**src/rtl/tc_pkg.sv**
```systemverilog
// Shared constants and types for the tensor-core result drain path.
// Element width, tile geometry, the tile-row type and the drain FSM encoding.
package tc_pkg;

    localparam int ELEM_W   = 16;
    localparam int TILE_DIM = 4;
    localparam int ROW_W    = TILE_DIM * ELEM_W;

    typedef logic [ROW_W-1:0] tile_row_t;

    // EMPTY: nothing to present. STREAM: a tile row is on row_data.
    typedef enum logic {
        ST_EMPTY  = 1'b0,
        ST_STREAM = 1'b1
    } drain_state_t;

endpackage

```
**src/rtl/tensorcore_result_drain_tile_fifo.sv**
```systemverilog
// Tile storage: writes one complete 4x4 tile per cycle, reads one packed row
// selected by tile pointer and row index. Contents are not reset.
module tile_fifo
    import tc_pkg::*;
#(
    parameter int DEPTH = 2,
    parameter int EW    = tc_pkg::ELEM_W
) (
    input  logic                               clk,
    input  logic                               i_wr_en,
    input  logic [$clog2(DEPTH)-1:0]           i_wr_ptr,
    input  logic [EW-1:0]                      i_wr_tile [TILE_DIM-1:0][TILE_DIM-1:0],
    input  logic [$clog2(DEPTH)-1:0]           i_rd_ptr,
    input  logic [1:0]                         i_rd_row,
    output logic [TILE_DIM*EW-1:0]             o_rd_data
);

    localparam int RW = TILE_DIM * EW;

    logic [RW-1:0] r_mem [DEPTH][TILE_DIM];

    // Element [row][k] lands in bits [EW*k +: EW] of the stored row.
    always_ff @(posedge clk) begin
        if (i_wr_en) begin
            for (int r = 0; r < TILE_DIM; r++) begin
                for (int c = 0; c < TILE_DIM; c++) begin
                    r_mem[i_wr_ptr][r][c*EW +: EW] <= i_wr_tile[r][c];
                end
            end
        end
    end

    assign o_rd_data = r_mem[i_rd_ptr][i_rd_row];

endmodule

```
**src/rtl/tensorcore_result_drain.sv**
```systemverilog
// Buffers 4x4 result tiles from the matrix unit (no upstream backpressure) and
// drains them row by row over a valid/ready stream, flagging dropped tiles.
module tensorcore_result_drain
    import tc_pkg::*;
#(
    parameter int DEPTH  = 2,
    parameter int ELEM_W = tc_pkg::ELEM_W
) (
    input  logic                         clk,
    input  logic                         rst,
    input  logic                         in_valid,
    input  logic [ELEM_W-1:0]            d_in [3:0][3:0],
    output logic [4*ELEM_W-1:0]          row_data,
    output logic                         row_valid,
    input  logic                         row_ready,
    output logic [1:0]                   row_idx,
    output logic                         row_last,
    output logic                         overflow,
    input  logic                         clr_overflow,
    output logic [$clog2(DEPTH):0]       tiles_pending,
    output logic                         dbg_state
);

    // Stream handshake: a beat moves on a cycle where row_valid && row_ready;
    // while row_valid is high and row_ready is low, row_data/row_idx/row_last hold.

    localparam int PTR_W = $clog2(DEPTH);
    localparam int CNT_W = PTR_W + 1;
    localparam logic [CNT_W-1:0] FULL_CNT = CNT_W'(DEPTH);

    drain_state_t       r_state, w_state_nxt;
    logic [PTR_W-1:0]   r_wr_ptr, w_wr_ptr_nxt;
    logic [PTR_W-1:0]   r_rd_ptr, w_rd_ptr_nxt;
    logic [1:0]         r_row, w_row_nxt;
    logic [CNT_W-1:0]   r_pending, w_pending_nxt;
    logic               r_overflow, w_overflow_nxt;

    logic               w_accept;
    logic               w_last_acc;
    logic               w_capture;
    logic               w_drop;
    logic [4*ELEM_W-1:0] w_rd_data;

    always_ff @(posedge clk) begin
        if (rst) begin
            r_state    <= ST_EMPTY;
            r_wr_ptr   <= '0;
            r_rd_ptr   <= '0;
            r_row      <= '0;
            r_pending  <= '0;
            r_overflow <= 1'b0;
        end else begin
            r_state    <= w_state_nxt;
            r_wr_ptr   <= w_wr_ptr_nxt;
            r_rd_ptr   <= w_rd_ptr_nxt;
            r_row      <= w_row_nxt;
            r_pending  <= w_pending_nxt;
            r_overflow <= w_overflow_nxt;
        end
    end

    always_comb begin
        w_state_nxt    = r_state;
        w_wr_ptr_nxt   = r_wr_ptr;
        w_rd_ptr_nxt   = r_rd_ptr;
        w_row_nxt      = r_row;
        w_pending_nxt  = r_pending;
        w_overflow_nxt = r_overflow;

        w_accept   = (r_state == ST_STREAM) && row_ready;
        w_last_acc = w_accept && (r_row == 2'd3);
        // Freeing the slot on the row-3 beat makes room for a same-cycle capture.
        w_capture  = in_valid && ((r_pending < FULL_CNT) || w_last_acc);
        w_drop     = in_valid && !w_capture;

        if (w_accept) begin
            w_row_nxt = r_row + 2'd1;
        end
        if (w_last_acc) begin
            w_rd_ptr_nxt = r_rd_ptr + PTR_W'(1);
        end
        if (w_capture) begin
            w_wr_ptr_nxt = r_wr_ptr + PTR_W'(1);
        end

        case ({w_capture, w_last_acc})
            2'b10:   w_pending_nxt = r_pending + CNT_W'(1);
            2'b01:   w_pending_nxt = r_pending - CNT_W'(1);
            default: w_pending_nxt = r_pending;
        endcase

        // A new drop wins over a same-cycle clear.
        w_overflow_nxt = w_drop || (r_overflow && !clr_overflow);

        case (r_state)
            ST_EMPTY: begin
                if (w_capture) begin
                    w_state_nxt = ST_STREAM;
                end
            end
            ST_STREAM: begin
                if (w_last_acc && (r_pending == CNT_W'(1)) && !w_capture) begin
                    w_state_nxt = ST_EMPTY;
                end
            end
            default: w_state_nxt = ST_EMPTY;
        endcase
    end

    tile_fifo #(
        .DEPTH (DEPTH),
        .EW    (ELEM_W)
    ) u_tile_fifo (
        .clk       (clk),
        .i_wr_en   (w_capture),
        .i_wr_ptr  (r_wr_ptr),
        .i_wr_tile (d_in),
        .i_rd_ptr  (r_rd_ptr),
        .i_rd_row  (r_row),
        .o_rd_data (w_rd_data)
    );

    assign row_valid     = (r_state == ST_STREAM);
    assign row_data      = row_valid ? w_rd_data : '0;
    assign row_idx       = r_row;
    assign row_last      = row_valid && (r_row == 2'd3);
    assign overflow      = r_overflow;
    assign tiles_pending = r_pending;
    assign dbg_state     = r_state;

endmodule

```
**config.mk**
```make
export PLATFORM = asap7
export DESIGN_NAME = tensorcore_result_drain
export DESIGN_NICKNAME = d
export VERILOG_FILES = /design/src/rtl/tc_pkg.sv /design/src/rtl/tensorcore_result_drain_tile_fifo.sv /design/src/rtl/tensorcore_result_drain.sv
export SDC_FILE = /design/constraint.sdc
export NUM_CORES = 1
export LEC_CHECK = 0
export ABC_AREA = 1
export ABC_CLOCK_PERIOD_IN_PS = 374
export BUFFER_PORTS_ARGS = -buffer_cell BUFx4_ASAP7_75t_R
export CORE_MARGIN = 1.5
export CORE_UTILIZATION = 45
export CORNER = BC
export CTS_CLUSTER_SIZE = 30
export DETAILED_ROUTE_END_ITERATION = 7
export GPL_ROUTABILITY_DRIVEN = 0
export PLACE_DENSITY = 0.66
export SLEW_MARGIN = 20
export SYNTH_ARGS = -nofsm -noshare
export SYNTH_HDL_FRONTEND = slang
export SYNTH_HIERARCHICAL = 1
export SYNTH_MINIMUM_KEEP_SIZE = 0
export SYNTH_SLANG_ARGS = --single-unit
```
**constraint.sdc**
```tcl
# times in ps, capacitances in fF
create_clock -name clk -period 374 [get_ports clk]
set_input_delay 37.4 -clock clk [delete_from_list [all_inputs] [get_ports clk]]
set_output_delay 37.4 -clock clk [all_outputs]
set_load 2 [all_outputs]
```
**asap7_excerpts/config.mk**
```make
# From asap7/config.mk (excerpt)
# A value set with ?= is a default, which the design's own settings replace.
export DONT_USE_CELLS          = *x1p*_ASAP7* *xp*_ASAP7*
export DONT_USE_CELLS          += SDF* ICG*
export MIN_ROUTING_LAYER       ?= M2
export MIN_CLK_ROUTING_LAYER   ?= M4
export MAX_ROUTING_LAYER       ?= M7
```
**asap7_excerpts/tech.lef**
```lef
# From asap7/lef/asap7_tech_1x_201209.lef (excerpt)
LAYER M1
  TYPE ROUTING ;
  DIRECTION VERTICAL ;
  PITCH 0.036 ;
  WIDTH 0.018 ;
END M1
LAYER M2
  TYPE ROUTING ;
  DIRECTION HORIZONTAL ;
  WIDTH 0.018 ;
  PITCH 0.045 0.036 ;
END M2
LAYER M3
  TYPE ROUTING ;
  DIRECTION VERTICAL ;
  PITCH 0.036 ;
  WIDTH 0.018 ;
END M3
LAYER M4
  TYPE ROUTING ;
  DIRECTION HORIZONTAL ;
  PITCH 0.048 ;
  WIDTH 0.024 ;
END M4
LAYER M5
  TYPE ROUTING ;
  DIRECTION VERTICAL ;
  PITCH 0.048 ;
  WIDTH 0.024 ;
END M5
LAYER M6
  TYPE ROUTING ;
  DIRECTION HORIZONTAL ;
  PITCH 0.064 ;
  WIDTH 0.032 ;
END M6
LAYER M7
  TYPE ROUTING ;
  DIRECTION VERTICAL ;
  PITCH 0.064 ;
  WIDTH 0.032 ;
  TYPE ROUTING ;
  DIRECTION VERTICAL ;
END M7
# From asap7/lef/asap7sc7p5t_28_R_1x_220121a.lef (excerpt)
SITE asap7sc7p5t
  CLASS CORE ;
  SIZE 0.054 BY 0.270 ;
END asap7sc7p5t
```
**asap7_excerpts/setRC.tcl**
```tcl
# From asap7/setRC.tcl (excerpt)
# Resistance in kohm and capacitance in fF, per um of wire. Final timing uses extracted values instead.
set_layer_rc -layer M2 -resistance 4.62311E-02 -capacitance 1.84542E-01
set_layer_rc -layer M3 -resistance 3.63251E-02 -capacitance 1.53955E-01
set_layer_rc -layer M4 -resistance 2.03083E-02 -capacitance 1.89434E-01
set_layer_rc -layer M5 -resistance 1.93005E-02 -capacitance 1.71593E-01
set_layer_rc -layer M6 -resistance 1.18619E-02 -capacitance 1.76146E-01
set_layer_rc -layer M7 -resistance 1.25311E-02 -capacitance 1.47030E-01
set_wire_rc -signal -resistance 3.23151E-02 -capacitance 1.73323E-01
set_wire_rc -clock -resistance 5.13971E-02 -capacitance 1.44549E-01
```
**asap7_excerpts/cells.lib**
```liberty
/* Excerpt of the cell library that the flow read, with its values unchanged. Cells: for some kinds
   of gate, the type with the most instances after synthesis (run 1). Some cells of the worst setup
   path after layout (run 1) are included. Delay tables are given for some arcs of that path, cut to
   the rows and columns near its slews and loads. All files have the units and conditions of the
   first. Everything else is left out. */
/* asap7/lib/NLDM/asap7sc7p5t_AO_RVT_FF_nldm_211120.lib.gz */
library (asap7sc7p5t_AO_RVT_FF_nldm_211120) {
  delay_model : table_lookup;
  capacitive_load_unit (1,ff);
  leakage_power_unit : "1pW";
  time_unit : "1ps";
  voltage_unit : "1V";
  input_threshold_pct_fall : 50;
  input_threshold_pct_rise : 50;
  nom_temperature : 0;
  nom_voltage : 0.77;
  output_threshold_pct_fall : 50;
  output_threshold_pct_rise : 50;
  slew_lower_threshold_pct_fall : 10;
  slew_lower_threshold_pct_rise : 10;
  slew_upper_threshold_pct_fall : 90;
  slew_upper_threshold_pct_rise : 90;
  operating_conditions (PVT_0P77V_0C) {
    process : 1;
    temperature : 0;
    voltage : 0.77;
  }
  lu_table_template (delay_template_7x7_x1) {
    variable_1 : input_net_transition;
    variable_2 : total_output_net_capacitance;
  }
  cell (AO21x1_ASAP7_75t_R) {
    area : 0.08748;
    leakage_power () {
      value : 82.0151;
    }
    pin (Y) {
      direction : output;
      function : "(A1 * A2) + (B)";
    }
    pin (A1) {
      direction : input;
      capacitance : 0.620008;
    }
    pin (A2) {
      direction : input;
      capacitance : 0.634173;
    }
    pin (B) {
      direction : input;
      capacitance : 0.634463;
    }
  }
  cell (AOI21x1_ASAP7_75t_R) {
    area : 0.11664;
    pin (Y) {
      direction : output;
      function : "(!A1 * !B) + (!A2 * !B)";
      timing () {
        related_pin : "A2";
        timing_sense : negative_unate;
        timing_type : combinational;
        cell_rise (delay_template_7x7_x1) {
          index_1 ("5, 10, 20, 40");
          index_2 ("0.72, 1.44");
          values ( \
            "7.57595, 9.43794", \
            "8.77546, 10.6628", \
            "10.5845, 12.7651", \
            "13.1869, 15.8286" \
          );
        }
      }
    }
    pin (A1) {
      direction : input;
      capacitance : 1.23979;
    }
    pin (A2) {
      direction : input;
      capacitance : 1.08977;
    }
    pin (B) {
      direction : input;
      capacitance : 1.24162;
    }
  }
}
/* asap7/lib/NLDM/asap7sc7p5t_INVBUF_RVT_FF_nldm_220122.lib.gz */
library (asap7sc7p5t_INVBUF_RVT_FF_nldm_211120) {
  lu_table_template (delay_template_7x7_x1) {
    variable_1 : input_net_transition;
    variable_2 : total_output_net_capacitance;
  }
  cell (BUFx6f_ASAP7_75t_R) {
    area : 0.1458;
    pin (Y) {
      direction : output;
      function : "A";
      timing () {
        related_pin : "A";
        timing_sense : positive_unate;
        timing_type : combinational;
        cell_fall (delay_template_7x7_x1) {
          index_1 ("40, 80");
          index_2 ("23.04, 46.08, 92.16");
          values ( \
            "30.38, 39.6808, 57.9089", \
            "37.1106, 46.4456, 64.7215" \
          );
        }
      }
    }
    pin (A) {
      direction : input;
      capacitance : 1.33316;
    }
  }
}
/* asap7/lib/NLDM/asap7sc7p5t_OA_RVT_FF_nldm_211120.lib.gz */
library (asap7sc7p5t_OA_RVT_FF_nldm_211120) {
  lu_table_template (delay_template_7x7_x1) {
    variable_1 : input_net_transition;
    variable_2 : total_output_net_capacitance;
  }
  cell (OAI21x1_ASAP7_75t_R) {
    area : 0.11664;
    pin (Y) {
      direction : output;
      function : "(!A1 * !A2) + (!B)";
      timing () {
        related_pin : "A2";
        timing_sense : negative_unate;
        timing_type : combinational;
        cell_fall (delay_template_7x7_x1) {
          index_1 ("10, 20");
          index_2 ("0.72, 1.44");
          values ( \
            "7.03989, 8.62288", \
            "8.36556, 10.1542" \
          );
        }
      }
    }
    pin (A1) {
      direction : input;
      capacitance : 1.23921;
    }
    pin (A2) {
      direction : input;
      capacitance : 1.07892;
    }
    pin (B) {
      direction : input;
      capacitance : 1.37889;
    }
  }
}
/* asap7/lib/NLDM/asap7sc7p5t_SIMPLE_RVT_FF_nldm_211120.lib.gz */
library (asap7sc7p5t_SIMPLE_RVT_FF_nldm_250407) {
  lu_table_template (delay_template_7x7) {
    variable_1 : input_net_transition;
    variable_2 : total_output_net_capacitance;
  }
  cell (AND2x2_ASAP7_75t_R) {
    area : 0.08748;
    pin (Y) {
      direction : output;
      function : "(A * B)";
      timing () {
        related_pin : "B";
        timing_sense : positive_unate;
        timing_type : combinational;
        cell_rise (delay_template_7x7) {
          index_1 ("5, 10, 20, 40");
          index_2 ("1.44, 2.88");
          values ( \
            "14.5526, 17.064", \
            "16.0074, 18.5079", \
            "18.674, 21.1732", \
            "22.2, 24.7497" \
          );
        }
      }
    }
    pin (A) {
      direction : input;
      capacitance : 0.565527;
    }
    pin (B) {
      direction : input;
      capacitance : 0.577011;
    }
  }
  cell (NAND2x1_ASAP7_75t_R) {
    area : 0.08748;
    pin (Y) {
      direction : output;
      function : "(!A) + (!B)";
      timing () {
        related_pin : "B";
        timing_sense : negative_unate;
        timing_type : combinational;
        cell_rise (delay_template_7x7) {
          index_1 ("20, 40, 80");
          index_2 ("0.72, 1.44");
          values ( \
            "10.0462, 12.84", \
            "13.3297, 16.99", \
            "18.2496, 23.0692" \
          );
        }
      }
    }
    pin (A) {
      direction : input;
      capacitance : 1.07898;
    }
    pin (B) {
      direction : input;
      capacitance : 1.08055;
    }
  }
  cell (NOR2x1_ASAP7_75t_R) {
    area : 0.08748;
    cell_leakage_power : 45.8729;
    leakage_power () {
      value : 45.8729;
    }
    pin (Y) {
      direction : output;
      function : "(!A * !B)";
    }
    pin (A) {
      direction : input;
      capacitance : 1.08944;
    }
    pin (B) {
      direction : input;
      capacitance : 1.10419;
    }
  }
}
/* asap7/lib/NLDM/asap7sc7p5t_SEQ_RVT_FF_nldm_220123.lib */
library (asap7sc7p5t_SEQ_RVT_FF_nldm_220123) {
  lu_table_template (delay_template_7x7) {
    variable_1 : input_net_transition;
    variable_2 : total_output_net_capacitance;
  }
  cell (DFFHQNx1_ASAP7_75t_R) {
    area : 0.2916;
    leakage_power () {
      value : 150.698;
    }
    pin (QN) {
      direction : output;
      function : "IQN";
    }
    pin (CLK) {
      direction : input;
      capacitance : 0.52201;
    }
    pin (D) {
      direction : input;
      capacitance : 0.62135;
    }
    ff (IQN,IQNN) {
      clocked_on : "CLK";
      next_state : "!D";
    }
  }
  cell (DFFHQNx2_ASAP7_75t_R) {
    area : 0.30618;
    pin (QN) {
      direction : output;
      function : "IQN";
      timing () {
        related_pin : "CLK";
        timing_sense : non_unate;
        timing_type : rising_edge;
        cell_rise (delay_template_7x7) {
          index_1 ("10, 20, 40");
          index_2 ("2.88, 5.76, 11.52");
          values ( \
            "44.7913, 50.9558, 60.8703", \
            "47.3786, 53.5183, 63.422", \
            "51.1412, 57.2802, 67.1841" \
          );
        }
      }
    }
    pin (CLK) {
      direction : input;
      capacitance : 0.521959;
    }
    pin (D) {
      direction : input;
      capacitance : 0.621553;
    }
    ff (IQN,IQNN) {
      clocked_on : "CLK";
      next_state : "!D";
    }
  }
}
```
# [Word level (Yosys, flattened, before mapping)]
# Memories as Yosys holds them, arrays and structs flattened. A register that Yosys moved wholly into a read port is not among the register bits.
# Cells that the tools add are included.
[totals] output_inout_bits=72 elab_cells=44 memories=1 input_bits=261 mem_bits_rw=512 register_bits=8
[mem_list] memory="u_tile_fifo.r_mem" depth=2 word_bits=256 read_ports=1 rd_ports_with_merged_regs=1 write_ports=1 line_no="tensorcore_result_drain_tile_fifo.sv:20" text="logic [RW-1:0] r_mem [DEPTH][TILE_DIM];"
[classes] addsub=5 bitwise=2 magnitude_cmp=2 eq_ne=4 mux=11 n_reduce_logical=13
[op_table] cell="2-to-1 mux 64 bit" count=3
[op_table] cell="binary-select mux 64 bit (select 2 bit)" count=1
[op_table] cell="logical AND 1 bit" count=8
[op_table] cell="2-to-1 mux 1 bit" count=5
[op_table] cell="adder 2 x 1 -> 2 bit, second input constant" count=2
[op_table] cell="== test 2 x 1 -> 1 bit, second input constant" count=2
[op_table] cell="== test 2 bit, second input constant" count=2
[op_table] cell="one-hot mux 2 bit (2 select lines)" count=1
[op_table] cell=">= comparator 3 bit, second input constant" count=1
[op_table] cell="inverter 2 -> 3 bit" count=1
[op_table] cell="adder 1 bit, second input constant" count=2
[op_table] cell="zero test 1 bit" count=2
[op_table] cell="logical OR 1 bit" count=2
[op_table] cell="< comparator 2 bit, second input constant" count=1
[op_table] cell="one-hot mux 1 bit (2 select lines)" count=1
[op_table] cell="nonzero test 2 bit" count=1
[op_table] cell="subtractor 2 x 1 -> 2 bit, second input constant" count=1
[op_table] cell="inverter 1 bit" count=1

# [Logic depth before layout (Yosys ltp)]
# Gate-level depths: netlist (run 1).
[logic_depth] depth_word=8 depth_mapped=12 depth_no_buf=9

# [Modules after synthesis]
# The synthesis (run 1) kept the hierarchy.
[modules_own_cells] module="tile_fifo" instances=1 area_per_inst_um2=372.315 cells_per_inst=3053 seq_area_each_um2=149.299
[modules_own_cells] module="tensorcore_result_drain" instances=1 area_per_inst_um2=13.297 cells_per_inst=129 seq_area_each_um2=2.333

# [Worst setup path before layout (run 1)]
# No wires, ideal clock.
[synth_path] path_type="reg2reg" start="reg r_row[0] (netlist: row_idx[0])" end="mem u_tile_fifo/r_mem[1][21] in the netlist's numbering" path_slack_ps=146.4 arrival_ps=212.4 required_time_ps=358.8 stages_incl_launch_ff=12 synth_period_minus_slack_ps=227.6 cell_sequence="DFFHQNx1 > NOR2x2 > NAND2x2 > NAND2x2 > NAND2x2 > INVx1 > AND2x2 > BUFx6f > BUFx12f > BUFx12f > NOR2x1 > AO21x1"
[synth_via] elab_chain_len=6
[synth_rtl] element="from (decl)" line_no="tensorcore_result_drain.sv:34" text="logic [1:0] r_row, w_row_nxt;"
[synth_rtl] element="from (signal assigned)" line_no="tensorcore_result_drain.sv:56" text="r_row <= w_row_nxt;"
[synth_rtl] element="== test 2 bit" line_no="tensorcore_result_drain.sv:71" text="w_last_acc = w_accept && (r_row == 2'd3);"
[synth_rtl] element="logical AND 1 bit" line_no="tensorcore_result_drain.sv:71"
[synth_rtl] element="logical OR 1 bit" line_no="tensorcore_result_drain.sv:73" text="w_capture = in_valid && ((r_pending < FULL_CNT) || w_last_acc);"
[synth_rtl] element="logical AND 1 bit" line_no="tensorcore_result_drain.sv:73"
[synth_rtl] element="via w_capture" line_no="tensorcore_result_drain.sv:40" text="logic w_capture;"
[synth_rtl] element="2-to-1 mux 1 bit" line_no="tensorcore_result_drain_tile_fifo.sv:24" text="if (i_wr_en) begin"
[synth_rtl] element="2-to-1 mux 1 bit (implied by the code)" line_no="tensorcore_result_drain_tile_fifo.sv:27" text="r_mem[i_wr_ptr][r][c*EW +: EW] <= i_wr_tile[r][c];"
[synth_rtl] element="to (decl)" line_no="tensorcore_result_drain_tile_fifo.sv:20"
# The timed path passes the listed nets, and every way through them passes these cells.

# [The excerpt's cells in the synthesized netlist (run 1)]
[synth_cells_by_type] cell_type="DFFHQNx1" count=520 area_um2=151.632
[synth_cells_by_type] cell_type="AO21x1" count=450 area_um2=39.366
[synth_cells_by_type] cell_type="NOR2x1" count=390 area_um2=34.117
[synth_cells_by_type] cell_type="NAND2x1" count=322 area_um2=28.169
[synth_cells_by_type] cell_type="OAI21x1" count=257 area_um2=29.976
[synth_cells_by_type] cell_type="AND2x2" count=194 area_um2=16.971
[synth_cells_by_type] cell_type="AOI21x1" count=132 area_um2=15.396
[synth_cells_by_type] cell_type="BUFx6f" count=23 area_um2=3.353
[synth_cells_by_type] cell_type="other types (20)" count=894 area_um2=66.631
[synth_cells_by_type] cell_type="total" count=3182 area_um2=385.612

# [Slew, load and delay along the final worst setup path (run 1)]
# With extracted wires. A load is pins plus wire; the timer also models wire resistance, so a delay can differ from the table's value at that load.
[layout_launch] path_type="reg2out" launch_clock_arrival_ps=76.6
[layout_path_arcs] cell_type="DFFHQNx2" pins="CLK->QN" edges="rise->rise" input_wire_delay_ps=0.0 input_slew_ps=13.6 output_load_fF=4.84 cell_delay_ps=49.8
[layout_path_arcs] cell_type="INVx5" pins="A->Y" edges="rise->fall" input_wire_delay_ps=0.3 input_slew_ps=27.1 output_load_fF=23.83 cell_delay_ps=13.0
[layout_path_arcs] cell_type="BUFx6f" pins="A->Y" edges="fall->fall" input_wire_delay_ps=17.3 input_slew_ps=61.6 output_load_fF=53.41 cell_delay_ps=29.8
[layout_path_arcs] cell_type="OR2x2" pins="B->Y" edges="fall->fall" input_wire_delay_ps=36.1 input_slew_ps=119.6 output_load_fF=1.17 cell_delay_ps=35.5
[layout_path_arcs] cell_type="AOI21x1" pins="A2->Y" edges="fall->rise" input_wire_delay_ps=0.1 input_slew_ps=10.6 output_load_fF=1.19 cell_delay_ps=10.1
[layout_path_arcs] cell_type="OAI21x1" pins="A2->Y" edges="rise->fall" input_wire_delay_ps=0.1 input_slew_ps=14.3 output_load_fF=1.27 cell_delay_ps=8.9
[layout_path_arcs] cell_type="NAND2x1" pins="B->Y" edges="fall->rise" input_wire_delay_ps=0.1 input_slew_ps=30.7 output_load_fF=1.31 cell_delay_ps=14.4
[layout_path_arcs] cell_type="AND2x2" pins="B->Y" edges="rise->rise" input_wire_delay_ps=0.3 input_slew_ps=16.3 output_load_fF=1.87 cell_delay_ps=18.3
[layout_path_arcs] cell_type="BUFx4" pins="A->Y" edges="rise->rise" input_wire_delay_ps=0.5 input_slew_ps=11.5 output_load_fF=2.59 cell_delay_ps=19.6
[layout_capture] arrival_ps=330.9 required_time_ps=336.6 path_slack_ps=5.7

==> results of run 1 <==
## power by group through the flow
stage                     Clock (mW)  Combinational (mW)  Sequential (mW)
after detailed placement           0                2.06             3.50
after floorplan                    0                1.78             3.46
after CTS                       1.72                2.43             3.43
final                           1.71                2.47             3.43
after global placement             0                2.03             3.49
after global routing            1.78                2.58             3.46
## synth_stat cells
| cell | number | area [µm²] |
|---|---|---|
| BUFx3 | 66 | 5.77 |
| INVx1 | 333 | 14.6 |
| NAND2x1 | 322 | 28.2 |
| OR2x2 | 64 | 5.60 |
| NOR2x1 | 390 | 34.1 |
| BUFx6f | 23 | 3.35 |
| BUFx4 | 1 | 0.102 |
| DFFHQNx1 | 520 | 152 |
| NOR2x2 | 3 | 0.437 |
| AOI211x1 | 1 | 0.175 |
| BUFx5 | 1 | 0.117 |
| BUFx2 | 113 | 8.24 |
| OR3x1 | 1 | 0.0875 |
| BUFx4f | 25 | 2.92 |
| OA21x2 | 67 | 6.84 |
| OA211x2 | 1 | 0.117 |
| INVx3 | 1 | 0.0729 |
| AOI21x1 | 132 | 15.4 |
| OAI21x1 | 257 | 30.0 |
| XOR2x1 | 1 | 0.175 |
| AND3x1 | 192 | 16.8 |
| NAND3x1 | 3 | 0.481 |
| AND2x2 | 194 | 17.0 |
| BUFx12f | 12 | 3.15 |
| AO21x1 | 450 | 39.4 |
| INVx2 | 4 | 0.233 |
| NOR3x1 | 2 | 0.321 |
| NAND2x2 | 3 | 0.437 |
## routing by layer
layer	wire [µm]	GRT usage, %	up-vias
M6	0	0	0
M5	315	1.98	0
M3	4640	22.4	1470
M4	729	1.74	281
M2	3700	24.5	16051
M1	-	-	12004
M7	0	0	-
## layout make-up
type	count	area [µm²]	area share [%]
clock buffers	44	12.2	2.52
clock inverters	7	0.831	0.172
inverters	338	15.2	3.14
multi-input cells	2083	196	40.5
flip-flops and latches	520	152	31.4
well taps	268	7.81	1.62
repair buffers	1166	99.5	20.6
repair inverters	1	0.0583	0.0121
## critical path, stage by stage (launching register included)
cell and delay [ps]:
DFFHQNx2 50, INVx5 13, BUFx6f 30, OR2x2 36, AOI21x1 10, OAI21x1 9
NAND2x1 14, AND2x2 18, BUFx4 20
## logic make-up (layout without fill, tap and decap cells)
kind of cell | count (synthesis) | count (layout) | share of synthesized area (%)
and+or+nand+nor | 1174 | 1174 | 26.8
AOI/OAI and AO/OA | 908 | 908 | 23.8
buffers and inverters | 579 | 1556 | 9.99
DFF | 520 | 520 | 39.3
xor gates and xnor gates | 1 | 1 | 0.0454
## stage by stage
step	power (mW)	hold WS (ps)	setup TNS, ps	instances
after CTS	7.59	0.00434	0	4379
after floorplan	5.24	41.0	0	3182
after global routing	7.82	-0.667	-6.36	4427
after global placement	5.52	44.5	0	3617
final	7.61	4.69	0	4427
after detailed placement	5.55	44.5	0	3617
## layout by cell type (no fill, tap or decap), drive strengths merged
| cell | synthesis | layout |
|---|---|---|
| AND3 | 192 | 192 |
| AOI21 | 132 | 132 |
| NOR2 | 393 | 393 |
| OAI21 | 257 | 257 |
| AND2 | 194 | 194 |
| INV | 338 | 345 |
| OR3 | 1 | 1 |
| OA211 | 1 | 1 |
| NAND2 | 325 | 325 |
| OA21 | 67 | 67 |
| CKINVDC | 0 | 1 |
| OR2 | 64 | 64 |
| AOI211 | 1 | 1 |
| XOR2 | 1 | 1 |
| AO21 | 450 | 450 |
| NAND3 | 3 | 3 |
| NOR3 | 2 | 2 |
| BUF | 241 | 1210 |
| DFFHQN | 520 | 520 |
## worst max-delay path by stage
stage                    start  slack (ps)                       end  cells past startpoint
floorplan           row_idx[0]         146  u_tile_fifo/r_mem[1][21]                     11
global placement      r_rd_ptr          80              row_data[36]                      9
detailed placement    r_rd_ptr          75              row_data[33]                      9
CTS                   r_rd_ptr           2              row_data[15]                      8
global route          r_rd_ptr          -3              row_data[40]                      9
finish                r_rd_ptr           6              row_data[33]                      8
## flip-flops by register name (all words and copies together), names as in the netlist
signal             count
dbg_state              1
r_rd_ptr               1
row_idx                2
r_wr_ptr               1
tiles_pending          2
u_tile_fifo/r_mem    512
overflow               1
## timing repair
item / CTS / global route
hold buffers: 711 / 40
setup buffers: 0 / 3
setup endpoints to repair: 29 / 55
cloned: 0 / 5
hold endpoints to repair: 520 / 42
gates resized for setup: 2 / 30
==> metrics.md, run 1 <==
| Metric | Value |
|---|---|
| Syn Inst Count | `between 3000 and 4000` |
| Fmax | `2720 MHz` |
| Pin count of the biggest net entering global routing | `between 90 and 100` |
| RSZ-0062 raised after global routing | `yes` |
| Sw frac | `between 20 and 30%` |
| First-pass iteration count of the detailed router | `4` |
| Core Box Area | `about 840 µm²` |
| Worst Hold Launch | `d_in[170]` |
| Synth Register Bits | `520` |
| Post-DP HPWL | `just over 6000 µm` |
| Power Internal | `between 5 and 6 mW` |
| Post-route cell area | `483 µm²` |
| Share of cells above drive strength 1 | `37.6%` |
| CTS root buf | `BUFx8` |
| Max H-tree Level | `1` |
| Seq/Total Area, Yosys | `approximately two fifths` |
| Height of the die | `around 32 µm` |
| Clock transition at path regs | `~15 ps` |
| PortBufs | `about 330` |
| Critical Path Source Type | `register` |
| R2R depth | `11` |
| Flop-to-flop setup slack | `around 33 ps` |
| Synth cell types | `28` |
| Wirelength per Cell | `around 2.1 µm` |
| Net Sw Power | `approximately 2.2 mW` |
| DR vias | `29806` |
| Post-Syn Nets | `~3400` |
| Setup violations, final | `0` |
| P per Cell Area | `15800 nW/µm²` |
| Clock buffer depth | `3` |
| Max Clock Skew | `~8 ps` |
| Io pins | `333` |
| Slew HR | `10.3%` |
| P_leak | `roughly 300 nW` |
| Final worst setup slack | `5.71 ps` |
| Die area | `1040 µm²` |
| DP Area | `roughly 410 µm²` |
| Vias in the first global route | `about 29000` |
| WP data required | `between 300 and 400 ps` |
| Final hold vios | `0` |
| Initial Util | `a little under half` |
| Count of clock tree sinks | `520` |
| Reg2reg end | `u_tile_fifo/r_mem[1][51]` |
| Outcome | `completed` |
| Post-DRT Antenna Nets | `0` |
| Share of power burned in registers | `between 40% and 50%` |
| Vias/cell | `approximately 6.7` |
| Setup CP Type | `register to output pin` |
| Hold-critical path depth | `4` |
| Remaining global-route overflow | `0` |
| Worst-Skew Late Latency | `approximately 78 ps` |
| Place WS | `75.4 ps` |
| Critical R2R Launch | `row_idx[0]` |
| Period utilization | `98.5%` |
| CP max FO | `between 50 and 60` |
| Crit path time final | `368 ps` |
| Post-Syn Area | `between 300 and 400 µm²` |
| Min-Delay Endpoint | `u_tile_fifo/r_mem[1][106]` |
| N_diodes | `0` |
| First-pass GRT wire length | `14600 µm` |
| Detailed-route DRC error count | `0` |
| Initial detailed-routing violation count | `approximately 480` |
| Worst Path Arrival | `roughly 330 ps` |
| Tightest Pin Transition | `287 ps` |
| Die W | `between 30 and 40 µm` |
| Area grow syn2layout | `25.2%` |
| CTS Buf Count | `28` |
| TritonCTS clock tree | `built` |
| Fill cells | `around 4200` |
| Final Core Density | `between 50% and 60%` |
| Total wire length | `9380 µm` |
| Row cnt | `about 110` |
| Proportion of power drawn by the clock network | `roughly 23%` |
| Max-Cap Viols | `0` |
| Synth Area per Inst | `about 0.12 µm²` |
| Max Slew Vio Count | `0` |
| Combinational power share | `between 30% and 40%` |
| Hold crit path type | `primary input to register` |
| Crit end category | `output pin` |
| Peak VDD IR | `about 6 mV` |
| Final #Nets | `between 4000 and 5000` |
| Synth Warn # | `33` |
| GRT Overall Usage | `about a tenth` |
(Power assumes the default switching activity.)
==> run 2, diff against run 1 <==
--- a/config.mk
+++ b/config.mk
@@ -6,7 +6,7 @@
 export NUM_CORES = 1
 export LEC_CHECK = 0
 export ABC_AREA = 1
-export ABC_CLOCK_PERIOD_IN_PS = 374
+export ABC_CLOCK_PERIOD_IN_PS = 451
 export BUFFER_PORTS_ARGS = -buffer_cell BUFx4_ASAP7_75t_R
 export CORE_MARGIN = 1.5
 export CORE_UTILIZATION = 45
==> constraint.sdc (replaced) <==
# times in ps, capacitances in fF
create_clock -name clk -period 451 [get_ports clk]
set_input_delay 45.1 -clock clk [delete_from_list [all_inputs] [get_ports clk]]
set_output_delay 45.1 -clock clk [all_outputs]
set_load 2 [all_outputs]
==> run 2 against run 1 <==
Effect of this change: hold slack worse by 0.80 ps; global-route usage grew 0.36 points; clock-buffer cell count is 1 lower.
==> metrics.md, run 2 (synthesis results as in run 1) <==
| Metric | Value |
|---|---|
| Outcome | `completed` |
| CTS Buf Count | `28 (unchanged)` |
| Clock transition at path regs | `15 ps (about the same)` |
| Core Box Area | `844 µm² (unchanged)` |
| P per Cell Area | `13300 nW/µm² (-15%)` |
| Fill cells | `4305 (+2.4%)` |
| TritonCTS clock tree | `built` |
| Max-Cap Viols | `0 (unchanged)` |
| Height of the die | `32.3 µm (unchanged)` |
| Initial detailed-routing violation count | `568 (+18%)` |
| Final Core Density | `55.0% (-2.2 points)` |
| Peak VDD IR | `5.52 mV (-8.0%)` |
| Register area | `152 µm² (about the same)` |
| First-pass iteration count of the detailed router | `4 (unchanged)` |
| Tightest Pin Transition | `262 ps (-24.6 ps)` |
| First-pass GRT wire length | `14800 µm (+1.4%)` |
| Remaining global-route overflow | `0 (unchanged)` |
| Clock buffer depth | `3 (unchanged)` |
| Net Sw Power | `1.82 mW (-18%)` |
| Total wire length | `9630 µm (+2.6%)` |
| CTS resizes | `0 (-2)` |
| Critical R2R Launch | `row_idx[0]` |
| Post-DP HPWL | `6210 µm (+2.4%)` |
| Power after layout | `6.20 mW (-19%)` |
| Crit end category | `output pin` |
| Worst Hold Launch | `d_in[222]` |
| Worst-Skew Late Latency | `78 ps (about the same)` |
| Sum Neg Setup Slack | `0 ps (unchanged)` |
| Wirelength per Cell | `2.30 µm (+8.5%)` |
| PortBufs | `332 (unchanged)` |
| GRT Overall Usage | `10.8% (+0.36 points)` |
| Max Clock Skew | `8.89 ps (+0.641 ps)` |
| Combinational power share | `29.5% (-2.9 points)` |
| Sw frac | `29.4% (+0.057 points)` |
| CTS root buf | `BUFx8` |
| Critical Path Source Type | `register` |
| Io pins | `333 (unchanged)` |
| DP Area | `412 µm² (-0.28%)` |
| Min-Delay Endpoint | `u_tile_fifo/r_mem[0][30]` |
| Fmax | `2400 MHz` |
| DR vias | `28856 (-3.2%)` |
| RSZ-0062 raised after global routing | `no` |
| Initial Util | `45.7% (unchanged)` |
| Count of clock tree sinks | `520 (unchanged)` |
| Detailed-route DRC error count | `0 (unchanged)` |
| WP data required | `406 ps (+69 ps)` |
| Die area | `1040 µm² (unchanged)` |
| Setup violations, final | `0 (unchanged)` |
| P_leak | `291 nW (-4.4%)` |
| Reg2reg end | `u_tile_fifo/r_mem[1][36]` |
| Slew HR | `18.0% (+7.7 points)` |
| Post-route cell area | `464 µm² (-3.8%)` |
| Vias/cell | `6.90 (+2.4%)` |
| Hold crit path type | `primary input to register` |
| Largest Register | `u_tile_fifo/r_mem` |
| Max Slew Vio Count | `0 (unchanged)` |
| Share of power burned in registers | `45.9% (+0.8 points)` |
| Hold-critical path depth | `3 (-1)` |
| Max FFs per register | `512 (unchanged)` |
| Commonest cells after routing, fill and taps aside | `523 x BUFx2, 520 x DFFHQNx1, 450 x AO21x1` |
| Share of cells above drive strength 1 | `33.7% (-3.9 points)` |
| Proportion of power drawn by the clock network | `24.6% (+2.1 points)` |
| Period utilization | `a little over 90%` |
| R2R depth | `9 (-2)` |
| Area grow syn2layout | `20.4%` |
| Die W | `32.3 µm (unchanged)` |
| Max H-tree Level | `1 (unchanged)` |
| Setup CP Type | `register to output pin` |
| WHS | `3.89 ps (-0.802 ps)` |
| Row cnt | `107 (unchanged)` |
| Post-DRT Antenna Nets | `0 (unchanged)` |
| Vias in the first global route | `27990 (-2.7%)` |
| Final #Nets | `4156 (-5.5%)` |
| Worst Path Arrival | `372 ps (+42 ps)` |
| Final hold vios | `0 (unchanged)` |
| Crit path time final | `approximately 420 ps` |
| CP max FO | `38 (-25%)` |
| Power Internal | `4.37 mW (-19%)` |
| Commonest non-fill, non-tap cell in the layout | `BUFx2` |
| Pin count of the biggest net entering global routing | `100 (+8.7%)` |
| Area of the multi-input gates | `196 µm² (unchanged)` |
| Flop-to-flop setup slack | `133 ps (+100 ps)` |
| N_diodes | `0 (unchanged)` |
==> run 2: power by group through the flow <==
stage,logic [mW],clock network [mW],registers [mW]
detailed placement,1.71,0,2.90
global route,1.91,1.58,2.87
CTS,1.82,1.54,2.85
global placement,1.69,0,2.89
finish,1.83,1.52,2.84
floorplan,1.48,0,2.87
==> run 2: timing repair <==
action	CTS	global route
setup buffers	0	0
hold buffers	517	5
hold endpoints to repair	518	5
==> run 2: cell type report <==
cell class | instances | area share, %
flip-flops and latches | 520 | 32.6
clock buffers | 43 | 2.87
repair buffers | 924 | 17.2
well taps | 268 | 1.68
inverters | 338 | 3.25
multi-input cells | 2083 | 42.1
clock inverters | 9 | 0.226
==> run 2: routing by layer <==
| metal | wire, µm | part of all wire (%) | GRT usage, % |
|---|---|---|---|
| M2 | 3830 | 40 | 25.5 |
| M3 | 4740 | 49 | 23.0 |
| M4 | 721 | 7.5 | 1.84 |
| M5 | 338 | 3.5 | 2.08 |
| M6 | 0 | 0 | 0 |
| M7 | 0 | 0 | 0 |
==> run 2: how the worst max path moves through the flow <==
stage,start,endpoint,depth (start not counted)
after floorplan,row_idx[0],row_data[31],9
after global placement,r_rd_ptr,row_data[55],9
after detailed placement,r_rd_ptr,row_data[62],9
final,r_rd_ptr,row_data[11],9
after CTS,r_rd_ptr,row_data[62],9
after global routing,r_rd_ptr,row_data[8],9
==> run 2: through the flow <==
step / instances / setup slack (ps)
after floorplan: 3182 / 223
after global placement: 3611 / 127
after detailed placement: 3611 / 125
after CTS: 4180 / 36.5
after global routing: 4185 / 17.1
final: 4185 / 33.5
==> run 2: critical path, cell delays in order, from the launching register on <==
cell	delay, ps
DFFHQNx1	44
INVx3	35
INVx3	51
BUFx6f	33
NAND2x1	20
AOI21x1	10
OAI21x1	13
NAND2x1	7
AND2x2	14
BUFx4	20
==> run 3, diff against run 2 <==
==> constraint.sdc (replaced) <==
# times in ps, capacitances in fF
create_clock -name clk -period 451 [get_ports clk]
set_input_delay 67.65 -clock clk [delete_from_list [all_inputs] [get_ports clk]]
set_output_delay 67.65 -clock clk [all_outputs]
set_load 2 [all_outputs]
==> run 3 against run 2 <==
Effect of this change: fmax fell by 7.2%; clock-buffer cell count grew 2; hold slack improved by 3.8 ps; core utilization decreased by 4.3 points; wire length shrank 8.5%; clock skew grew 1.9 ps; non-clock buffer count is 517 lower; power decreased by 2.2%; sequential share of layout area rose by 2.8 points; final cell count shrank 12%; critical path type unchanged.
==> metrics.md, run 3 (synthesis results as in run 1) <==
| Metric | Value |
|---|---|
| Most common cell on crit path | `BUFx24` |
| Commonest non-fill, non-tap cell in the layout | `DFFHQNx1` |
| Setup CP Type | `register to output pin` |
| Row cnt | `107 (unchanged)` |
| Outcome | `completed` |
| Worst-Skew Late Latency | `79 ps (about the same)` |
| Critical Path Slowest Stage Cell | `DFFHQNx2` |
| Worst-path cell chain | `INVx8 -> BUFx24 -> BUFx24 -> OR2x2 -> AOI21x1 -> OAI21x1 -> NAND2x1 -> AND2x2 -> BUFx4` |
| Core Box Area | `844 µm² (unchanged)` |
| Worst Path Arrival | `382 ps (+10 ps)` |
| Period utilization | `99.8% (+7.2 points)` |
| Commonest cells after routing, fill and taps aside | `519 x DFFHQNx1, 450 x AO21x1, 390 x NOR2x1` |
| CP max FO | `111 (+190%)` |
| Die area | `1040 µm² (unchanged)` |
| Critical path launch point | `r_rd_ptr` |
| TritonCTS clock tree | `built` |
| First-pass iteration count of the detailed router | `4 (unchanged)` |
| Fmax | `2220 MHz (-7.2%)` |
| Area grow syn2layout | `10.9%` |
| Clock buffer depth | `3 (unchanged)` |
| WP data required | `383 ps (-23 ps)` |
| Final hold vios | `0 (unchanged)` |
| Remaining global-route overflow | `0 (unchanged)` |
| Total wire length | `8810 µm (-8.5%)` |
| Clock transition at path regs | `16 ps (about the same)` |
| Crit end category | `output pin` |
| Worst Hold Launch | `d_in[165]` |
| PortBufs | `332 (unchanged)` |
| GRT Overall Usage | `9.86% (-0.98 points)` |
| P per Cell Area | `14200 nW/µm² (+6.2%)` |
| Fill cells | `4295 (-0.23%)` |
| CTS Buf Count | `29 (+3.6%)` |
| Setup violations, final | `0 (unchanged)` |
| P_leak | `271 nW (-7.1%)` |
| Die W | `32.3 µm (unchanged)` |
| Largest Register | `u_tile_fifo/r_mem` |
| Initial Util | `45.7% (unchanged)` |
| Critical Path Source Type | `register` |
| Max FFs per register | `512 (unchanged)` |
| Crit path time final | `450 ps (+32.6 ps)` |
| CTS root buf | `BUFx8` |
| Peak VDD IR | `5.91 mV (+7.1%)` |
| Max Clock Skew | `10.7 ps (+1.85 ps)` |
| Initial detailed-routing violation count | `544 (-4.2%)` |
| Max Slew Vio Count | `0 (unchanged)` |
| Share of cells above drive strength 1 | `23.7% (-10 points)` |
| Detailed-route DRC error count | `0 (unchanged)` |
| Height of the die | `32.3 µm (unchanged)` |
| Pin count of the biggest net entering global routing | `148 (+48%)` |
| Final #Nets | `3641 (-12%)` |
| Slew HR | `23.4% (+5.3 points)` |
| N_diodes | `0 (unchanged)` |
| Vias/cell | `7.12 (+3.3%)` |
| Hold crit path type | `primary input to register` |
| Post-DRT Antenna Nets | `0 (unchanged)` |
| Vias in the first global route | `24959 (-11%)` |
| Tightest Pin Transition | `245 ps (-17.1 ps)` |
| CP max stage delay | `54 ps (+3 ps)` |
| Max-Cap Viols | `0 (unchanged)` |
| DR vias | `26131 (-9.4%)` |
| Sum Neg Setup Slack | `0 ps (unchanged)` |
| Max H-tree Level | `1 (unchanged)` |
| Wirelength per Cell | `2.40 µm (+4.4%)` |
| Io pins | `333 (unchanged)` |
| Post-DP HPWL | `5960 µm (-4.1%)` |
| First-pass GRT wire length | `13500 µm (-8.9%)` |
| Critical R2R Launch | `row_idx[0]` |
| WHS | `7.69 ps (+3.80 ps)` |
| Count of clock tree sinks | `520 (unchanged)` |
-- run 3: final timing paths --
kind | endpoint | slack (ps) | cells past startpoint
min | u_tile_fifo/r_mem[1][101] | 8 | 2
max | row_data[15] | 0.9 | 9
max reg2reg | u_tile_fifo/r_mem[1][174] | 84 | 9
min reg2reg | u_tile_fifo/r_mem[0][57] | 45 | 2
-- run 3: per-stage QoR --
step | instances | setup WS [ps] | instance area (µm²) | power [mW] | util (%)
after global routing | 3670 | -11.2 | 428 | 6.22 | 50.7
final | 3670 | 0.869 | 428 | 6.06 | 50.7
after detailed placement | 3606 | 85.5 | 412 | 4.60 | 48.8
after global placement | 3606 | 90.3 | 412 | 4.58 | 48.8
after floorplan | 3182 | 201 | 386 | 4.35 | -
after CTS | 3663 | 1.79 | 426 | 6.07 | 50.5
-- run 3: routing by layer --
layer / wire length, µm / track usage (%) / up-vias
M1: - / - / 10489
M2: 3650 / 23.7 / 14152
M3: 4220 / 20.1 / 1246
M4: 631 / 2.05 / 244
M5: 311 / 1.92 / 0
M6: 0 / 0 / 0
M7: 0 / 0 / -
-- run 3: report_power, final --
group	switching [mW]	internal, mW	leakage [nW]
logic	0.837	0.878	177
registers	0.290	2.56	80.3
clock network	0.659	0.838	13.7
-- run 3: area by class of cell --
cell class                      count  area, µm²  share of cell area, %
Multi-Input combinational cell   2083        196                   45.8
Sequential cell                   520        152                   35.4
Timing Repair Buffer              407       43.1                   10.1
Inverter                          338       15.2                   3.55
Clock buffer                       45       13.0                   3.04
Tap cell                          268       7.81                   1.83
Clock inverter                      8       1.08                  0.252
Timing Repair inverter              1     0.0875                 0.0204
-- run 3: critical path: cells and delay by family (launching register included) --
family / cells / cell delay [ps]
compound gates: 2 / 21
simple gates: 3 / 68
buf+inv: 4 / 84
flops: 1 / 54
-- run 3: timing repair --
action                                  in CTS  in global routing
setup buffers                                0                  4
endpoints found under the hold margin        7                  0
gates resized for setup                      0                 13
hold buffers                                 4                  0
endpoints found under the setup margin       0                 60
